File: config.mk
export PLATFORM = asap7
export DESIGN_NAME = mem_arbiter_flat
export DESIGN_NICKNAME = d
export VERILOG_FILES = /design/src/rtl/soc_pkg.sv /design/src/rtl/mem_arbiter_if.sv /design/src/rtl/arb_req_slot.sv /design/src/rtl/mem_arbiter.sv /design/src/flat_wrapper.sv
export SDC_FILE = /design/constraint.sdc
export NUM_CORES = 1
export LEC_CHECK = 0
export ABC_AREA = 1
export BUFFER_PORTS_ARGS = -buffer_cell BUFx2_ASAP7_75t_R
export CAP_MARGIN = 0
export CORE_ASPECT_RATIO = 0.9
export CORE_MARGIN = 1
export CORE_UTILIZATION = 52
export CORNER = WC
export CTS_BUF_LIST = BUFx8_ASAP7_75t_R
export DETAILED_ROUTE_END_ITERATION = 16
export GPL_TIMING_DRIVEN = 0
export PLACE_DENSITY = 0.77
export RECOVER_POWER = 25
export SETUP_SLACK_MARGIN = 15.0
export SLEW_MARGIN = 40
export SYNTH_ARGS = -nofsm -noshare
export SYNTH_HDL_FRONTEND = slang
export SYNTH_HIERARCHICAL = 1
export SYNTH_MINIMUM_KEEP_SIZE = 0
export SYNTH_SLANG_ARGS = --single-unit
File: constraint.sdc
# times in ps, capacitances in fF
create_clock -name clock -period 825 [get_ports clock]
set_input_delay 82.5 -clock clock [delete_from_list [all_inputs] [get_ports clock]]
set_output_delay 82.5 -clock clock [all_outputs]
set_load 10 [all_outputs]
File: src/rtl/soc_pkg.sv
// Shared types for the instruction/data memory arbiter: FSM states, requester ids
// and the request payload carried from a requester to the memory port.
package soc_pkg;

    localparam int unsigned ADDR_W = 32;
    localparam int unsigned DATA_W = 32;
    localparam int unsigned MASK_W = 4;

    typedef enum logic [1:0] {
        ARB_IDLE,
        ARB_BUSY_IFU,
        ARB_BUSY_LSU
    } arb_state_e;

    typedef enum logic {
        REQ_IFU,
        REQ_LSU
    } requester_e;

    typedef struct packed {
        logic [ADDR_W-1:0] addr;
        logic              wen;
        logic [DATA_W-1:0] wdata;
        logic [MASK_W-1:0] wmask;
    } arb_req_t;

endpackage

File: src/rtl/mem_arbiter_if.sv
// Bundle of the fetch, load/store and memory-side handshakes around the arbiter.
interface mem_arbiter_if;
    import soc_pkg::*;

    logic              ifu_reqValid;
    logic [ADDR_W-1:0] ifu_addr;
    logic              ifu_respValid;
    logic [DATA_W-1:0] ifu_rdata;
    logic              ifu_err;

    logic              lsu_reqValid;
    logic [ADDR_W-1:0] lsu_addr;
    logic              lsu_wen;
    logic [DATA_W-1:0] lsu_wdata;
    logic [MASK_W-1:0] lsu_wmask;
    logic              lsu_respValid;
    logic [DATA_W-1:0] lsu_rdata;
    logic              lsu_err;

    logic              mem_reqValid;
    logic [ADDR_W-1:0] mem_addr;
    logic              mem_wen;
    logic [DATA_W-1:0] mem_wdata;
    logic [MASK_W-1:0] mem_wmask;
    logic              mem_respValid;
    logic [DATA_W-1:0] mem_rdata;

    // Arbiter side.
    modport slave (
        input  ifu_reqValid, ifu_addr,
        input  lsu_reqValid, lsu_addr, lsu_wen, lsu_wdata, lsu_wmask,
        input  mem_respValid, mem_rdata,
        output ifu_respValid, ifu_rdata, ifu_err,
        output lsu_respValid, lsu_rdata, lsu_err,
        output mem_reqValid, mem_addr, mem_wen, mem_wdata, mem_wmask
    );

    // Requesters and memory side.
    modport master (
        output ifu_reqValid, ifu_addr,
        output lsu_reqValid, lsu_addr, lsu_wen, lsu_wdata, lsu_wmask,
        output mem_respValid, mem_rdata,
        input  ifu_respValid, ifu_rdata, ifu_err,
        input  lsu_respValid, lsu_rdata, lsu_err,
        input  mem_reqValid, mem_addr, mem_wen, mem_wdata, mem_wmask
    );

endinterface

File: src/rtl/arb_req_slot.sv
// One-deep pending-request latch: holds a request that lost arbitration until granted.
module arb_req_slot
    import soc_pkg::*;
(
    input  logic     clock,
    input  logic     reset,
    input  logic     capture,
    input  logic     clear,
    input  arb_req_t req,
    output logic     valid,
    output arb_req_t data
);

    always_ff @(posedge clock) begin
        if (!reset) begin
            valid <= 1'b0;
            data  <= '0;
        end else if (clear) begin
            valid <= 1'b0;
        end else if (capture) begin
            valid <= 1'b1;
            data  <= req;
        end
    end

endmodule

File: src/rtl/mem_arbiter.sv
// Round-robin arbiter sharing one memory port between fetch and load/store,
// one transaction in flight, with a watchdog that turns a stall into an error response.
module mem_arbiter
    import soc_pkg::*;
#(
    parameter int unsigned TIMEOUT = 255
) (
    input  logic          clock,
    input  logic          reset,
    mem_arbiter_if.slave  bus
);

    localparam int unsigned CNT_W = $clog2(TIMEOUT + 1);

    arb_state_e       state;
    requester_e       last_grant;
    logic [CNT_W-1:0] watchdog;
    arb_req_t         hold;

    logic     pend_ifu, pend_lsu;
    arb_req_t slot_ifu, slot_lsu;
    arb_req_t live_ifu, live_lsu;
    arb_req_t fld_ifu, fld_lsu, fld_win;
    logic     idle, cand_ifu, cand_lsu, grant_ifu, grant_lsu, grant_any;
    logic     cap_ifu, cap_lsu, expired;

    // Candidate selection and request capture.
    always_comb begin
        live_ifu       = '0;
        live_ifu.addr  = bus.ifu_addr;
        live_lsu.addr  = bus.lsu_addr;
        live_lsu.wen   = bus.lsu_wen;
        live_lsu.wdata = bus.lsu_wdata;
        live_lsu.wmask = bus.lsu_wmask;

        fld_ifu = pend_ifu ? slot_ifu : live_ifu;
        fld_lsu = pend_lsu ? slot_lsu : live_lsu;

        idle      = (state == ARB_IDLE);
        cand_ifu  = pend_ifu | bus.ifu_reqValid;
        cand_lsu  = pend_lsu | bus.lsu_reqValid;
        grant_ifu = idle & cand_ifu & (~cand_lsu | (last_grant == REQ_LSU));
        grant_lsu = idle & cand_lsu & ~grant_ifu;
        grant_any = grant_ifu | grant_lsu;
        fld_win   = grant_ifu ? fld_ifu : fld_lsu;

        // Requests arriving while the slot is full or the owner is in flight are dropped.
        cap_ifu = bus.ifu_reqValid & ~pend_ifu & (state != ARB_BUSY_IFU) & ~grant_ifu;
        cap_lsu = bus.lsu_reqValid & ~pend_lsu & (state != ARB_BUSY_LSU) & ~grant_lsu;

        expired = (watchdog == CNT_W'(TIMEOUT - 1));
    end

    arb_req_slot u_slot_ifu (
        .clock   (clock),
        .reset   (reset),
        .capture (cap_ifu),
        .clear   (grant_ifu),
        .req     (live_ifu),
        .valid   (pend_ifu),
        .data    (slot_ifu)
    );

    arb_req_slot u_slot_lsu (
        .clock   (clock),
        .reset   (reset),
        .capture (cap_lsu),
        .clear   (grant_lsu),
        .req     (live_lsu),
        .valid   (pend_lsu),
        .data    (slot_lsu)
    );

    // State, round-robin pointer, watchdog and held request.
    always_ff @(posedge clock) begin
        if (!reset) begin
            state      <= ARB_IDLE;
            last_grant <= REQ_LSU;
            watchdog   <= '0;
            hold       <= '0;
        end else begin
            case (state)
                ARB_IDLE: begin
                    if (grant_any) begin
                        last_grant <= grant_ifu ? REQ_IFU : REQ_LSU;
                        hold       <= fld_win;
                        watchdog   <= '0;
                        if (!bus.mem_respValid) begin
                            state <= grant_ifu ? ARB_BUSY_IFU : ARB_BUSY_LSU;
                        end
                    end
                end
                ARB_BUSY_IFU, ARB_BUSY_LSU: begin
                    if (bus.mem_respValid || expired) begin
                        state <= ARB_IDLE;
                    end else begin
                        watchdog <= watchdog + CNT_W'(1);
                    end
                end
                default: state <= ARB_IDLE;
            endcase
        end
    end

    // Memory request and response routing; zero-wait completions stay combinational.
    always_comb begin
        bus.mem_reqValid  = 1'b0;
        bus.mem_addr      = '0;
        bus.mem_wen       = 1'b0;
        bus.mem_wdata     = '0;
        bus.mem_wmask     = '0;
        bus.ifu_respValid = 1'b0;
        bus.ifu_rdata     = '0;
        bus.ifu_err       = 1'b0;
        bus.lsu_respValid = 1'b0;
        bus.lsu_rdata     = '0;
        bus.lsu_err       = 1'b0;

        case (state)
            ARB_IDLE: begin
                if (grant_any) begin
                    bus.mem_reqValid = 1'b1;
                    bus.mem_addr     = fld_win.addr;
                    bus.mem_wen      = fld_win.wen;
                    bus.mem_wdata    = fld_win.wdata;
                    bus.mem_wmask    = fld_win.wmask;
                    if (bus.mem_respValid) begin
                        if (grant_ifu) begin
                            bus.ifu_respValid = 1'b1;
                            bus.ifu_rdata     = bus.mem_rdata;
                        end else begin
                            bus.lsu_respValid = 1'b1;
                            bus.lsu_rdata     = bus.mem_rdata;
                        end
                    end
                end
            end
            ARB_BUSY_IFU: begin
                bus.mem_addr  = hold.addr;
                bus.mem_wen   = hold.wen;
                bus.mem_wdata = hold.wdata;
                bus.mem_wmask = hold.wmask;
                if (bus.mem_respValid) begin
                    bus.ifu_respValid = 1'b1;
                    bus.ifu_rdata     = bus.mem_rdata;
                end else if (expired) begin
                    bus.ifu_respValid = 1'b1;
                    bus.ifu_err       = 1'b1;
                end
            end
            ARB_BUSY_LSU: begin
                bus.mem_addr  = hold.addr;
                bus.mem_wen   = hold.wen;
                bus.mem_wdata = hold.wdata;
                bus.mem_wmask = hold.wmask;
                if (bus.mem_respValid) begin
                    bus.lsu_respValid = 1'b1;
                    bus.lsu_rdata     = bus.mem_rdata;
                end else if (expired) begin
                    bus.lsu_respValid = 1'b1;
                    bus.lsu_err       = 1'b1;
                end
            end
            default: ;
        endcase
    end

endmodule

File: src/flat_wrapper.sv
// flat-port wrapper written by rule: the top's interface ports become plain ports
module mem_arbiter_flat import soc_pkg::*;
#(
    parameter int unsigned TIMEOUT = 255
)
  (clock, reset, bus_ifu_reqValid, bus_ifu_addr, bus_lsu_reqValid, bus_lsu_addr, bus_lsu_wen, bus_lsu_wdata, bus_lsu_wmask, bus_mem_respValid, bus_mem_rdata, bus_ifu_respValid, bus_ifu_rdata, bus_ifu_err, bus_lsu_respValid, bus_lsu_rdata, bus_lsu_err, bus_mem_reqValid, bus_mem_addr, bus_mem_wen, bus_mem_wdata, bus_mem_wmask);
  mem_arbiter_if bus_i ();
  input  logic clock;
  input  logic reset;
  input wire logic [$bits(bus_i.ifu_reqValid)-1:0] bus_ifu_reqValid;
  input wire logic [$bits(bus_i.ifu_addr)-1:0] bus_ifu_addr;
  input wire logic [$bits(bus_i.lsu_reqValid)-1:0] bus_lsu_reqValid;
  input wire logic [$bits(bus_i.lsu_addr)-1:0] bus_lsu_addr;
  input wire logic [$bits(bus_i.lsu_wen)-1:0] bus_lsu_wen;
  input wire logic [$bits(bus_i.lsu_wdata)-1:0] bus_lsu_wdata;
  input wire logic [$bits(bus_i.lsu_wmask)-1:0] bus_lsu_wmask;
  input wire logic [$bits(bus_i.mem_respValid)-1:0] bus_mem_respValid;
  input wire logic [$bits(bus_i.mem_rdata)-1:0] bus_mem_rdata;
  output wire logic [$bits(bus_i.ifu_respValid)-1:0] bus_ifu_respValid;
  output wire logic [$bits(bus_i.ifu_rdata)-1:0] bus_ifu_rdata;
  output wire logic [$bits(bus_i.ifu_err)-1:0] bus_ifu_err;
  output wire logic [$bits(bus_i.lsu_respValid)-1:0] bus_lsu_respValid;
  output wire logic [$bits(bus_i.lsu_rdata)-1:0] bus_lsu_rdata;
  output wire logic [$bits(bus_i.lsu_err)-1:0] bus_lsu_err;
  output wire logic [$bits(bus_i.mem_reqValid)-1:0] bus_mem_reqValid;
  output wire logic [$bits(bus_i.mem_addr)-1:0] bus_mem_addr;
  output wire logic [$bits(bus_i.mem_wen)-1:0] bus_mem_wen;
  output wire logic [$bits(bus_i.mem_wdata)-1:0] bus_mem_wdata;
  output wire logic [$bits(bus_i.mem_wmask)-1:0] bus_mem_wmask;
  assign bus_i.ifu_reqValid = bus_ifu_reqValid;
  assign bus_i.ifu_addr = bus_ifu_addr;
  assign bus_i.lsu_reqValid = bus_lsu_reqValid;
  assign bus_i.lsu_addr = bus_lsu_addr;
  assign bus_i.lsu_wen = bus_lsu_wen;
  assign bus_i.lsu_wdata = bus_lsu_wdata;
  assign bus_i.lsu_wmask = bus_lsu_wmask;
  assign bus_i.mem_respValid = bus_mem_respValid;
  assign bus_i.mem_rdata = bus_mem_rdata;
  assign bus_ifu_respValid = bus_i.ifu_respValid;
  assign bus_ifu_rdata = bus_i.ifu_rdata;
  assign bus_ifu_err = bus_i.ifu_err;
  assign bus_lsu_respValid = bus_i.lsu_respValid;
  assign bus_lsu_rdata = bus_i.lsu_rdata;
  assign bus_lsu_err = bus_i.lsu_err;
  assign bus_mem_reqValid = bus_i.mem_reqValid;
  assign bus_mem_addr = bus_i.mem_addr;
  assign bus_mem_wen = bus_i.mem_wen;
  assign bus_mem_wdata = bus_i.mem_wdata;
  assign bus_mem_wmask = bus_i.mem_wmask;
  mem_arbiter #(.TIMEOUT(TIMEOUT)) u_core (.clock(clock), .reset(reset), .bus(bus_i));
endmodule
File: asap7_excerpts/config.mk
# From asap7/config.mk (excerpt)
# The design's config.mk overrides what is set with ?=.
export DONT_USE_CELLS          = *x1p*_ASAP7* *xp*_ASAP7*
export DONT_USE_CELLS          += SDF* ICG*
export PLACE_DENSITY ?= 0.60
export MIN_ROUTING_LAYER       ?= M2
export MIN_CLK_ROUTING_LAYER   ?= M4
export MAX_ROUTING_LAYER       ?= M7
File: asap7_excerpts/tech.lef
# From asap7/lef/asap7_tech_1x_201209.lef (excerpt)
LAYER M2
  TYPE ROUTING ;
  DIRECTION HORIZONTAL ;
  WIDTH 0.018 ;
  PITCH 0.045 0.036 ;
END M2
LAYER M3
  TYPE ROUTING ;
  DIRECTION VERTICAL ;
  PITCH 0.036 ;
  WIDTH 0.018 ;
END M3
LAYER M4
  TYPE ROUTING ;
  DIRECTION HORIZONTAL ;
  PITCH 0.048 ;
  WIDTH 0.024 ;
END M4
LAYER M5
  TYPE ROUTING ;
  DIRECTION VERTICAL ;
  PITCH 0.048 ;
  WIDTH 0.024 ;
END M5
LAYER M6
  TYPE ROUTING ;
  DIRECTION HORIZONTAL ;
  PITCH 0.064 ;
  WIDTH 0.032 ;
END M6
LAYER M7
  TYPE ROUTING ;
  DIRECTION VERTICAL ;
  PITCH 0.064 ;
  WIDTH 0.032 ;
  TYPE ROUTING ;
  DIRECTION VERTICAL ;
END M7
# From asap7/lef/asap7sc7p5t_28_R_1x_220121a.lef (excerpt)
SITE asap7sc7p5t
  CLASS CORE ;
  SIZE 0.054 BY 0.270 ;
END asap7sc7p5t
File: asap7_excerpts/setRC.tcl
# From asap7/setRC.tcl (excerpt)
# kohm/um and fF/um, for estimates until the routed wires are extracted.
set_layer_rc -layer M2 -resistance 4.62311E-02 -capacitance 1.84542E-01
set_layer_rc -layer M3 -resistance 3.63251E-02 -capacitance 1.53955E-01
set_layer_rc -layer M4 -resistance 2.03083E-02 -capacitance 1.89434E-01
set_layer_rc -layer M5 -resistance 1.93005E-02 -capacitance 1.71593E-01
set_layer_rc -layer M6 -resistance 1.18619E-02 -capacitance 1.76146E-01
set_layer_rc -layer M7 -resistance 1.25311E-02 -capacitance 1.47030E-01
set_wire_rc -signal -resistance 3.23151E-02 -capacitance 1.73323E-01
set_wire_rc -clock -resistance 5.13971E-02 -capacitance 1.44549E-01
File: asap7_excerpts/cells.lib
/* Parts of the Liberty data used for synthesis and timing (excerpt, values as in the source). It
   holds, for a selection of cell families, the type with the most total area after synthesis (run
   1). It also covers part of the worst setup path after layout (run 1). Some of that path's arcs
   have their delay table, with only the index points near the path's slews and loads. Further
   tables are examples, with their first few index points only. All files have the units and
   conditions of the first. Everything else is left out. */
/* asap7/lib/NLDM/asap7sc7p5t_AO_RVT_SS_nldm_211120.lib.gz */
library (asap7sc7p5t_AO_RVT_SS_nldm_211120) {
  delay_model : table_lookup;
  capacitive_load_unit (1,ff);
  leakage_power_unit : "1pW";
  time_unit : "1ps";
  voltage_unit : "1V";
  input_threshold_pct_fall : 50;
  input_threshold_pct_rise : 50;
  nom_temperature : 100;
  nom_voltage : 0.63;
  output_threshold_pct_fall : 50;
  output_threshold_pct_rise : 50;
  slew_lower_threshold_pct_fall : 10;
  slew_lower_threshold_pct_rise : 10;
  slew_upper_threshold_pct_fall : 90;
  slew_upper_threshold_pct_rise : 90;
  operating_conditions (PVT_0P63V_100C) {
    process : 1;
    temperature : 100;
    voltage : 0.63;
  }
  lu_table_template (delay_template_7x7_x1) {
    variable_1 : input_net_transition;
    variable_2 : total_output_net_capacitance;
  }
  power_lut_template (power_template_7x7_x1) {
    variable_1 : input_transition_time;
    variable_2 : total_output_net_capacitance;
  }
  cell (AOI21x1_ASAP7_75t_R) {
    area : 0.11664;
    leakage_power () {
      value : 1808.77;
    }
    pin (Y) {
      direction : output;
      function : "(!A1 * !B) + (!A2 * !B)";
      timing () {
        related_pin : "A2";
        timing_sense : negative_unate;
        timing_type : combinational;
        cell_rise (delay_template_7x7_x1) {
          index_1 ("20, 40");
          index_2 ("1.44, 2.88");
          values ( \
            "23.4439, 32.6812", \
            "28.1972, 37.7186" \
          );
        }
      }
      internal_power () {
        related_pin : "B";
        when : "(!A1 * !A2)";
        rise_power (power_template_7x7_x1) {
          index_1 ("5, 10, 20");
          index_2 ("0.36, 0.72");
          values ( \
            "0.200652, 0.203109", \
            "0.197194, 0.198497", \
            "0.193203, 0.194486" \
          );
        }
      }
    }
    pin (A1) {
      direction : input;
      capacitance : 1.02945;
    }
    pin (A2) {
      direction : input;
      capacitance : 0.885352;
    }
    pin (B) {
      direction : input;
      capacitance : 1.06635;
    }
  }
}
/* asap7/lib/NLDM/asap7sc7p5t_INVBUF_RVT_SS_nldm_220122.lib.gz */
library (asap7sc7p5t_INVBUF_RVT_SS_nldm_211120) {
  lu_table_template (delay_template_7x7_x1) {
    variable_1 : input_net_transition;
    variable_2 : total_output_net_capacitance;
  }
  cell (BUFx2_ASAP7_75t_R) {
    area : 0.0729;
    pin (Y) {
      direction : output;
      function : "A";
      timing () {
        related_pin : "A";
        timing_sense : positive_unate;
        timing_type : combinational;
        cell_fall (delay_template_7x7_x1) {
          index_1 ("20, 40");
          index_2 ("2.88, 5.76, 11.52, 23.04");
          values ( \
            "37.607, 45.5072, 60.0092, 88.1342", \
            "44.6455, 52.5143, 66.8659, 94.9252" \
          );
        }
      }
    }
    pin (A) {
      direction : input;
      capacitance : 0.5065;
    }
  }
  cell (INVx2_ASAP7_75t_R) {
    area : 0.05832;
    pin (Y) {
      direction : output;
      function : "!A";
      timing () {
        related_pin : "A";
        timing_sense : negative_unate;
        timing_type : combinational;
        cell_fall (delay_template_7x7_x1) {
          index_1 ("40, 80");
          index_2 ("1.44, 2.88, 5.76");
          values ( \
            "17.0873, 22.8326, 31.5101", \
            "23.0666, 31.2309, 43.3065" \
          );
        }
      }
    }
    pin (A) {
      direction : input;
      capacitance : 1.10936;
    }
  }
}
/* asap7/lib/NLDM/asap7sc7p5t_OA_RVT_SS_nldm_211120.lib.gz */
library (asap7sc7p5t_OA_RVT_SS_nldm_211120) {
  cell (OAI21x1_ASAP7_75t_R) {
    area : 0.11664;
    leakage_power () {
      value : 1909.21;
    }
    pin (Y) {
      direction : output;
      function : "(!A1 * !A2) + (!B)";
    }
    pin (A1) {
      direction : input;
      capacitance : 1.02824;
    }
    pin (A2) {
      direction : input;
      capacitance : 0.874367;
    }
    pin (B) {
      direction : input;
      capacitance : 1.16756;
    }
  }
}
/* asap7/lib/NLDM/asap7sc7p5t_SEQ_RVT_SS_nldm_220123.lib */
library (asap7sc7p5t_SEQ_RVT_SS_nldm_220123) {
  lu_table_template (delay_template_7x7) {
    variable_1 : input_net_transition;
    variable_2 : total_output_net_capacitance;
  }
  power_lut_template (passive_power_template_7x1) {
    variable_1 : input_transition_time;
  }
  cell (DFFHQNx1_ASAP7_75t_R) {
    area : 0.2916;
    leakage_power () {
      value : 3148.24;
    }
    pin (QN) {
      direction : output;
      function : "IQN";
      timing () {
        related_pin : "CLK";
        timing_sense : non_unate;
        timing_type : rising_edge;
        cell_fall (delay_template_7x7) {
          index_1 ("10, 20, 40");
          index_2 ("1.44, 2.88");
          values ( \
            "79.0601, 92.1511", \
            "82.6789, 95.7604", \
            "89.5065, 102.591" \
          );
        }
      }
    }
    pin (CLK) {
      direction : input;
      capacitance : 0.446638;
      internal_power () {
        when : "(!D * !QN)";
        fall_power (passive_power_template_7x1) {
          index_1 ("5, 10, 20");
          values ( \
            "0.451302, 0.449199, 0.445102" \
          );
        }
      }
    }
    pin (D) {
      direction : input;
      capacitance : 0.524726;
    }
    ff (IQN,IQNN) {
      clocked_on : "CLK";
      next_state : "!D";
    }
  }
}
/* asap7/lib/NLDM/asap7sc7p5t_SIMPLE_RVT_SS_nldm_211120.lib.gz */
library (asap7sc7p5t_SIMPLE_RVT_SS_nldm_211120) {
  lu_table_template (delay_template_7x7_x1) {
    variable_1 : input_net_transition;
    variable_2 : total_output_net_capacitance;
  }
  cell (NAND2x2_ASAP7_75t_R) {
    area : 0.1458;
    pin (Y) {
      direction : output;
      function : "(!A) + (!B)";
      timing () {
        related_pin : "B";
        timing_sense : negative_unate;
        timing_type : combinational;
        cell_fall (delay_template_7x7_x1) {
          index_1 ("20, 40, 80");
          index_2 ("5.76, 11.52");
          values ( \
            "23.9014, 36.5206", \
            "30.7435, 43.6297", \
            "40.5806, 56.8389" \
          );
        }
      }
    }
    pin (A) {
      direction : input;
      capacitance : 1.79122;
    }
    pin (B) {
      direction : input;
      capacitance : 1.91095;
    }
  }
  cell (NOR2x1_ASAP7_75t_R) {
    area : 0.08748;
    pin (Y) {
      direction : output;
      function : "(!A * !B)";
      timing () {
        related_pin : "B";
        timing_sense : negative_unate;
        timing_type : combinational;
        cell_rise (delay_template_7x7_x1) {
          index_1 ("20, 40");
          index_2 ("1.44, 2.88");
          values ( \
            "21.2471, 30.6211", \
            "26.8619, 36.9603" \
          );
        }
      }
    }
    pin (A) {
      direction : input;
      capacitance : 0.940205;
    }
    pin (B) {
      direction : input;
      capacitance : 0.955654;
    }
  }
}
# The excerpt's cells in the synthesized netlist (run 1)
# lib_cell n total_area_um2
set synth_cells_by_type {}
lappend synth_cells_by_type {DFFHQNx1 220 64.152}
lappend synth_cells_by_type {AOI21x1 320 37.325}
lappend synth_cells_by_type {OAI21x1 248 28.927}
lappend synth_cells_by_type {BUFx2 108 7.873}
lappend synth_cells_by_type {NOR2x1 87 7.611}
lappend synth_cells_by_type {NAND2x2 2 0.292}
lappend synth_cells_by_type {INVx2 2 0.117}
lappend synth_cells_by_type {{types not in the excerpt (18)} 702 66.616}
lappend synth_cells_by_type {{all cells} 1689 212.912}

# Slew, load and delay along the final worst setup path (run 1)
# Extracted parasitics: loads include the wires, and delays are computed at the effective capacitance, not at the whole load.
dict set report layout_path_start {
  kind {register to output}
  launch_clk_at_ps 121.2
}
# lib_cell pins edges input_wire_delay_ps input_transition_ps fanout output_load_fF arc_delay_ps
set layout_path_arcs {}
lappend layout_path_arcs {DFFHQNx1 {CLK to QN} {rise to fall} 0.0 22.1 2 1.59 84.7}
lappend layout_path_arcs {INVx1 {A to Y} {fall to rise} 0.1 41.7 1 0.52 18.6}
lappend layout_path_arcs {BUFx2 {A to Y} {rise to rise} 0.0 20.9 8 10.50 59.8}
lappend layout_path_arcs {NOR2x2 {A to Y} {rise to fall} 1.2 83.8 3 2.59 38.1}
lappend layout_path_arcs {NOR2x1 {B to Y} {fall to rise} 0.1 36.8 1 1.93 29.4}
lappend layout_path_arcs {NAND2x2 {B to Y} {rise to fall} 0.1 39.2 5 6.46 31.8}
lappend layout_path_arcs {NAND2x2 {B to Y} {fall to rise} 0.4 41.1 3 3.67 32.4}
lappend layout_path_arcs {INVx2 {A to Y} {rise to fall} 0.1 40.8 3 4.08 26.1}
lappend layout_path_arcs {BUFx2 {A to Y} {fall to fall} 0.6 31.1 10 11.67 63.4}
lappend layout_path_arcs {BUFx12f {A to Y} {fall to fall} 1.7 68.5 10 12.29 45.7}
lappend layout_path_arcs {AOI21x1 {A2 to Y} {fall to rise} 3.8 24.9 2 2.54 31.6}
lappend layout_path_arcs {OAI21x1 {B to Y} {rise to fall} 0.3 47.8 1 0.61 21.8}
lappend layout_path_arcs {BUFx2 {A to Y} {fall to fall} 0.0 25.7 1 10.19 58.0}
dict set report layout_capture {
  t_arrival_ps 672.1
  required_time_ps 742.5
  setup_slack_ps 70.4
}

==> flow_metrics.tcl, run 1 <==
set metrics [dict create \
    powerDensity_nw_per_um2 7120 \
    drive_gt1_frac 0.324 \
    utilization 0.612 \
    num_vias 16120 \
    dieArea_um2 494 \
    cts_buffers 29 \
    m4_usage 0.0305 \
    m3_usage 0.245 \
    rsz0062_at_grt "false" \
    setup_viol 0 \
    cts_tree "done" \
    hold_viol 0 \
    peakVddDrop_uv 3290 \
    status "completed" \
    ys_seq_area_frac 0.301 \
    synthCells 1689 \
    final_cells 2199 \
    cts_repair_resize_count 0 \
    hold_buffers 4 \
    tightest_slew_ps 179 \
    clk_pin_slew_ps 22 \
    start_kind "flop" \
    die_width_um 23.3 \
    drcViolationCount 0 \
    grt_pass1_vias 14947 \
    multi_input_area_um2 128 \
    synthToLayoutAreaGrowth_pct 15.6 \
    synth.yosys.warnings 35 \
    r2r_start "u_core/u_slot_ifu/valid" \
    finalNetCount 2179 \
    drt_first_pass_iters 4 \
    min_from "bus_ifu_addr[31]" \
    grt_max_degree 15 \
    gp_congestion 0.568 \
    yosysTopAreaCell "DFFHQNx1" \
    slew_viol_final 0 \
    hp-class "in -> reg" \
    async_flop_share 0 \
    p_total_mw 1.75 \
    drt_iter0_markers 220 \
    dp.final_hpwl_mm 3.93 \
    yosysUniqueCellTypes 25 \
    htreeDepth 1 \
    clock_path_buffers 3 \
    whs_ps 4.83 \
    cap_violations 0 \
    dieHeight_um 21.2 \
    postCtsSetupRepairBufs 0 \
    crit_arrival_ps 672 \
    initial_core_util 0.529 \
    synth_area_um2 213 \
    cts.sinks 220 \
    endpoint_kind "output port" \
    clock_latency_ps 122 \
    fillCellCount 2180 \
    grt_usage 0.123 \
    gr-max-usage-layer "M2" \
    viasPerCell 7.33 \
    synth.top_cells.by_area "DFFHQNx1 30%, AOI21x1 18%, OAI21x1 14%, NAND3x1 11%, AND2x2 4.4%" \
    io_pins 276 \
    min_period_over_period 0.915 \
    synth_seq_cells 220 \
    ant_nets 0 \
    worst_ep_required_time_ps 743 \
    leakage_nw 2880 \
    placed_cells 2139 \
    use_m2 0.292 \
    fmax_ghz 1.33 \
    yosysTopAreaCellShare 0.301 \
    route.detailed.wl_per_inst_um 2.33 \
    relSlewSlack 0.440 \
    rows 70 \
    path_class "reg -> out" \
    worstPathMaxFanout 10 \
    startpoint "u_core/u_slot_ifu/valid" \
    regArea_um2 64.2 \
    skew_ps 9.36 \
    cts_root_buf "BUFx8" \
    grt.overflow.total 0 \
    core_um2 402 \
    portBuffers 274 \
    antenna_cells 0 \
    avgSynthCellArea_um2 0.126 \
    grt_pass1_wl_mm 7.89 \
    wl_mm 5.12 \
    fin_crit_ps 755 \
    setup_tns_ps 0 \
    synthFlopType "DFFHQNx1" \
]
path summary, 6_finish.rpt:
| kind | to | cells after the start | slack [ps] |
|---|---|---|---|
| max | bus_mem_wdata[29] | 12 | 70 |
| min reg2reg | u_core/u_slot_ifu/valid | 1 | 91 |
| min | u_core/u_slot_ifu/data[68] | 3 | 5 |
| max reg2reg | u_core/u_slot_lsu/data[57] | 15 | 180 |
placed cells by master, fill, tap and decap left out:
cell type,instances
BUFx12f,3
BUFx6f,8
NOR2x2,1
OAI21x1,248
OR3x1,1
BUFx3,25
TIELOx1,37
AOI211x1,3
AND2x2,107
BUFx2,401
OAI22x1,2
INVx1,173
DFFHQNx1,220
NAND3x1,140
NOR2x1,87
BUFx8,37
INVx5,3
OR2x2,69
NAND2x1,48
NAND2x2,2
AOI21x1,320
INVx3,4
AO21x1,70
AND4x1,38
INVx2,4
BUFx4f,3
AND3x1,5
per-layer routing:
metal  wire length (µm)  vias to the layer above
M5                  247                        0
M2                 1990                     8669
M3                 2440                      909
M6                    0                        0
M4                  446                      250
M1                    -                     6292
M7                    0                        -
cells by family (layout without fill, tap and decap cells):
group / count (synthesis) / after routing / synth area share
compound gates: 643 / 643 / 0.344
other cells: 1 / 37 / 0.000205
flops: 220 / 220 / 0.301
simple gates: 498 / 498 / 0.256
buf+inv: 327 / 661 / 0.0987
stage by stage:
stage / cell area, µm² / setup slack (ps)
2_1_floorplan: 214 / 318
3_5_place_dp: 239 / 233
3_3_place_gp: 239 / 233
6_report: 246 / 70.4
4_1_cts: 246 / 102
5_1_grt: 246 / 48.0
worst max-delay path, cell delays in order (launching register included):
cell and delay (ps):
DFFHQNx1 85, INVx1 19, BUFx2 60, NOR2x2 38, NOR2x1 29, NAND2x2 32, NAND2x2 32, INVx2 26
BUFx2 63, BUFx12f 46, AOI21x1 32, OAI21x1 22, BUFx2 58
Yosys cell counts (all sizes together) (3+ instances only):
library cell	instances
OAI21	248
INV	172
AOI211	3
NAND3	140
AO21	70
BUF	155
DFFHQN	220
OR2	69
NAND2	50
AOI21	320
NOR2	88
AND3	5
AND4	38
AND2	107
cell type report:
cell class / count / share of cell area
Buffer: 155 / 0.0526
Clock buffer: 37 / 0.0263
Clock inverter: 12 / 0.00278
Inverter: 172 / 0.0313
Multi-Input combinational cell: 1141 / 0.519
Sequential cell: 220 / 0.261
Tap cell: 140 / 0.0166
Tie cell: 37 / 0.00658
Timing Repair Buffer: 285 / 0.0844
registers in the layout (all words and copies together) (netlist names):
register and count:
u_core/hold 69, u_core/last_grant 1, u_core/state 2, u_core/u_slot_ifu/data 69
u_core/u_slot_ifu/valid 1, u_core/u_slot_lsu/data 69, u_core/u_slot_lsu/valid 1, u_core/watchdog 8
report_power, final:
group          internal (mW)  switching (mW)  leakage, nW  total [mW]
clock network          0.121          0.0924          130       0.214
registers              0.369          0.0298          582       0.399
logic                  0.310           0.828         2170        1.14
total                  0.800           0.950         2880        1.75
Power figures use the tool's default switching activity.
==> run 2, diff against run 1 <==
--- a/config.mk
+++ b/config.mk
@@ -7,15 +7,16 @@
 export LEC_CHECK = 0
 export ABC_AREA = 1
 export BUFFER_PORTS_ARGS = -buffer_cell BUFx2_ASAP7_75t_R
-export CAP_MARGIN = 0
+export CAP_MARGIN = 20
 export CORE_ASPECT_RATIO = 0.9
 export CORE_MARGIN = 1
-export CORE_UTILIZATION = 52
+export CORE_UTILIZATION = 30
 export CORNER = WC
 export CTS_BUF_LIST = BUFx8_ASAP7_75t_R
 export DETAILED_ROUTE_END_ITERATION = 16
 export GPL_TIMING_DRIVEN = 0
-export PLACE_DENSITY = 0.77
+export MAX_ROUTING_LAYER = M5
+export PLACE_DENSITY = 0.51
 export RECOVER_POWER = 25
 export SETUP_SLACK_MARGIN = 15.0
 export SLEW_MARGIN = 40
==> flow_metrics.tcl, run 2 (synthesis results as in run 1) <==
set metrics [dict create \
    synthToLayoutAreaGrowth_pct 18.3 \
    route.detailed.wl_per_inst_um 2.56 \
    startpoint "u_core/u_slot_lsu/valid" \
    cts.sinks 220 \
    whs_ps 7.16 \
    r2r_start "u_core/u_slot_lsu/valid" \
    start_kind "flop" \
    grt_max_degree 15 \
    slew_viol_final 0 \
    crit_arrival_ps 682 \
    portBuffers 274 \
    cts_repair_resize_count 0 \
    rsz0062_at_grt "false" \
    cts_root_buf "BUFx8" \
    placed_cells 2232 \
    ant_nets 0 \
    worstPathMaxFanout 10 \
    worst_ep_required_time_ps 743 \
    htreeDepth 1 \
    clock_path_buffers 3 \
    finalNetCount 2217 \
    fin_ws_ps 60.7 \
    grt.overflow.total 0 \
    grt_pass1_wl_mm 8.90 \
    cap_violations 0 \
    leakage_nw 2920 \
    dp.final_hpwl_mm 4.57 \
    peakVddDrop_uv 1610 \
    clock_latency_ps 123 \
    num_vias 16250 \
    min_period_over_period 0.926 \
    gp_congestion 0.608 \
    place_area_um2 241 \
    endpoint_kind "output port" \
    hp-class "in -> reg" \
    fillCellCount 3533 \
    final_cell_mix "433 x BUFx2, 320 x AOI21x1, 248 x OAI21x1, 220 x DFFHQNx1, 182 x INVx1" \
    cts_buffers 31 \
    status "completed" \
    route.m3.wl_mm 2.70 \
    wl_mm 5.96 \
    rows 93 \
    wl_m4_um 370 \
    grt_pass1_vias 15167 \
    setup_viol 0 \
    dieHeight_um 27.3 \
    design_area_um2 252 \
    relSlewSlack 0.466 \
    top_regs "u_core/hold x69, u_core/u_slot_ifu/data x69, u_core/u_slot_lsu/data x69" \
    dieArea_um2 820 \
    path_class "reg -> out" \
    p_total_mw 1.78 \
    viasPerCell 6.97 \
    pre_cts_ws_ps 217 \
    drcViolationCount 0 \
    drt_iter0_markers 226 \
    initial_core_util 0.303 \
    core_um2 704 \
    powerDensity_nw_per_um2 7070 \
    fmax_ghz 1.31 \
    final_cells 2332 \
    clk_pin_slew_ps 21 \
    min_from "bus_lsu_wmask[0]" \
    final_common_cell "BUFx2" \
    drive_gt1_frac 0.332 \
    drt_first_pass_iters 4 \
    die_width_um 30.1 \
    hold_viol 0 \
    utilization 0.358 \
    grt_usage 0.113 \
    setup_tns_ps 0 \
    fin_crit_ps 764 \
    drt-m2-wl_mm 2.63 \
    tightest_slew_ps 171 \
    antenna_cells 0 \
    skew_ps 8.58 \
    io_pins 276 \
    cts_tree "done" \
]
==> run 2: cell types whose count changed in the layout (fill, tap and decap cells not counted), sizes merged <==
cell | before | now
INV | 184 | 187
BUF | 477 | 514
==> run 2: power breakdown <==
group,leakage [nW],switching (mW),internal (mW)
clock,131,0.0947,0.124
sequential,582,0.0296,0.369
combinational,2210,0.846,0.313
total,2920,0.971,0.806
==> run 2: routing by layer <==
| layer | share of wire | global-route usage |
|---|---|---|
| M5 | 0.044 | 0.0206 |
| M4 | 0.062 | 0.0206 |
| M7 | 0 | - |
| M2 | 0.44 | 0.215 |
| M3 | 0.45 | 0.166 |
| M6 | 0 | - |
==> run 2: worst paths after layout <==
check	end	slack (ps)	depth (start not counted)
setup / recovery	bus_mem_addr[28]	61	10
hold / removal	u_core/u_slot_lsu/data[0]	7	3
setup reg to reg	u_core/u_slot_ifu/data[57]	164	11
hold reg to reg	u_core/u_slot_lsu/valid	91	1
==> run 2: final cells by class <==
cell class,instances,area (µm²),area share
multi-input cells,1141,128,0.507
tie cells,37,1.62,0.00643
inverters,172,7.71,0.0306
clock buffers,38,6.65,0.0264
repair buffers,321,23.4,0.0929
well taps,233,6.79,0.0270
clock inverters,15,0.685,0.00272
plain buffers,155,13.2,0.0522
flip-flops and latches,220,64.2,0.255
==> run 2: repair_timing <==
| item | in CTS | in global routing |
|---|---|---|
| setup buffers | 0 | 0 |
| hold buffers | 30 | 17 |
| hold endpoints to repair | 31 | 17 |
==> run 2: worst max-delay path: stages, from the launching register on <==
cell	delay, ps
DFFHQNx1	85
INVx1	19
BUFx2	67
NOR2x1	45
AOI21x1	39
INVx1	74
BUFx4f	69
AOI21x1	34
OAI21x1	34
OAI21x1	21
BUFx2	65
==> run 3, diff against run 2 <==
--- a/config.mk
+++ b/config.mk
@@ -18,6 +18,7 @@
 export MAX_ROUTING_LAYER = M5
 export PLACE_DENSITY = 0.51
 export RECOVER_POWER = 25
+export REMOVE_ABC_BUFFERS = 1
 export SETUP_SLACK_MARGIN = 15.0
 export SLEW_MARGIN = 40
 export SYNTH_ARGS = -nofsm -noshare
==> flow_metrics.tcl, run 3 (synthesis results as in run 1) <==
set metrics [dict create \
    status "completed" \
    leakage_nw 3300 \
    hold_viol 0 \
    whs_ps 8.81 \
    swShare 0.524 \
    worst_ep_required_time_ps 743 \
    clock_path_buffers 3 \
    final_common_cell "BUFx2" \
    drive_gt1_frac 0.351 \
    fmax_ghz 1.28 \
    slew_viol_final 0 \
    dieHeight_um 27.3 \
    place_area_um2 252 \
    portBuffers 275 \
    seqPwrFrac 0.212 \
    cts_buffers 31 \
    dieArea_um2 820 \
    grt_usage 0.110 \
    viasPerCell 6.91 \
    endpoint_kind "output port" \
    cap_violations 0 \
    rsz0062_at_grt "true" \
    synthToLayoutAreaGrowth_pct 25.1 \
    min_period_over_period 0.948 \
    setup_tns_ps 0 \
    grt.overflow.total 0 \
    path_class "reg -> out" \
    start_kind "flop" \
    intPower_mw 0.894 \
    antenna_cells 0 \
    cts.sinks 220 \
    dp.final_hpwl_mm 4.46 \
    wl_mm 5.79 \
    io_pins 276 \
    crit_arrival_ps 699 \
    die_width_um 30.1 \
    r2r_setup_slack_ps 52 \
    grt_max_degree 40 \
    multi_input_area_um2 128 \
    route.detailed.wl_per_inst_um 2.44 \
    drt_iter0_markers 188 \
    p_total_mw 1.88 \
    rows 93 \
    htreeDepth 1 \
    fin_crit_ps 782 \
    drcViolationCount 0 \
    initial_core_util 0.303 \
    top_regs "u_core/hold x69, u_core/u_slot_ifu/data x69, u_core/u_slot_lsu/data x69" \
    clockPowerShare 0.117 \
    peakVddDrop_uv 1960 \
    finalNetCount 2252 \
    ant_nets 0 \
    pwr-share-comb 0.670 \
    grt_pass1_wl_mm 8.82 \
    cts_tree "done" \
    clk_pin_slew_ps 24 \
    gp_congestion 0.594 \
    design_area_um2 266 \
    setup_viol 0 \
    num_vias 16387 \
    drt_first_pass_iters 4 \
    skew_ps 7.29 \
    regArea_um2 64.2 \
    powerDensity_nw_per_um2 7080 \
    relSlewSlack 0.251 \
    clock_latency_ps 124 \
    hp-class "in -> reg" \
    cts_root_buf "BUFx8" \
    final_cell_mix "376 x BUFx2, 320 x AOI21x1, 248 x OAI21x1, 220 x DFFHQNx1, 170 x INVx1" \
    fillCellCount 3469 \
    p_sw_mw 0.988 \
    core_um2 704 \
    tightest_slew_ps 240 \
    grt_pass1_vias 15854 \
    placed_cells 2211 \
    worstPathMaxFanout 20 \
    final_cells 2370 \
]
==> run 3: changes by cell type in the layout (fill, tap and decap cells not counted), sizes merged <==
cell,previous run,this run
BUF,514,548
INV,187,189
CKINVDC,0,2
==> run 3: cell type report <==
type,instances,share of cell area
clock inverters,19,0.00361
tie cells,37,0.00607
clock buffers,37,0.0243
repair buffers,511,0.186
well taps,233,0.0255
inverters,172,0.0342
multi-input cells,1141,0.480
flip-flops and latches,220,0.241
==> run 3: layer usage <==
metal,global-route usage,wire (µm),vias to the layer above
M1,-,-,6443
M2,0.193,2400,9027
M3,0.176,2810,667
M4,0.0189,294,250
M5,0.0210,283,0
M6,-,0,0
M7,-,0,-
==> run 3: final timing paths <==
kind	start	to	cells past startpoint
hold / removal	bus_lsu_addr[0]	u_core/u_slot_lsu/data[37]	3
setup / recovery	u_core/u_slot_ifu/valid	bus_mem_wdata[11]	13
hold reg to reg	u_core/u_slot_ifu/data[43]	u_core/u_slot_ifu/data[43]	3
setup reg to reg	u_core/u_slot_ifu/valid	u_core/u_slot_ifu/data[58]	15
==> run 3: stage by stage <==
stage,setup slack (ps),util
5_1_grt,7.76,0.379
6_report,43.0,0.379
3_5_place_dp,-68.2,0.358
2_1_floorplan,-1363,-
4_1_cts,17.6,0.377
3_3_place_gp,-2262,0.324
==> run 3: power by group through the flow <==
stage / clock network, mW / registers (mW) / logic (mW)
final: 0.221 / 0.400 / 1.26
after detailed placement: 0 / 0.409 / 1.26
after floorplan: 0 / 0.407 / 0.919
after global routing: 0.237 / 0.403 / 1.32
after global placement: 0 / 0.384 / 0.979
after CTS: 0.227 / 0.400 / 1.28
==> run 3: critical path, cell delays in order (launching register included) <==
cell      delay, ps
DFFHQNx1         95
INVx4            18
BUFx12           40
NOR2x2           27
AOI21x1          34
BUFx2            54
NAND2x2          21
BUFx2            40
INVx6            31
BUFx12f          42
BUFx16f          45
AOI21x1          26
OAI21x1          15
BUFx2            61
==> run 3: repair_timing <==
item / CTS / global route
setup endpoints to repair: 112 / 85
pin swaps: 2 / 5
hold buffers: 77 / 13
setup buffers: 5 / 11
resized for setup: 12 / 1
hold endpoints to repair: 77 / 13
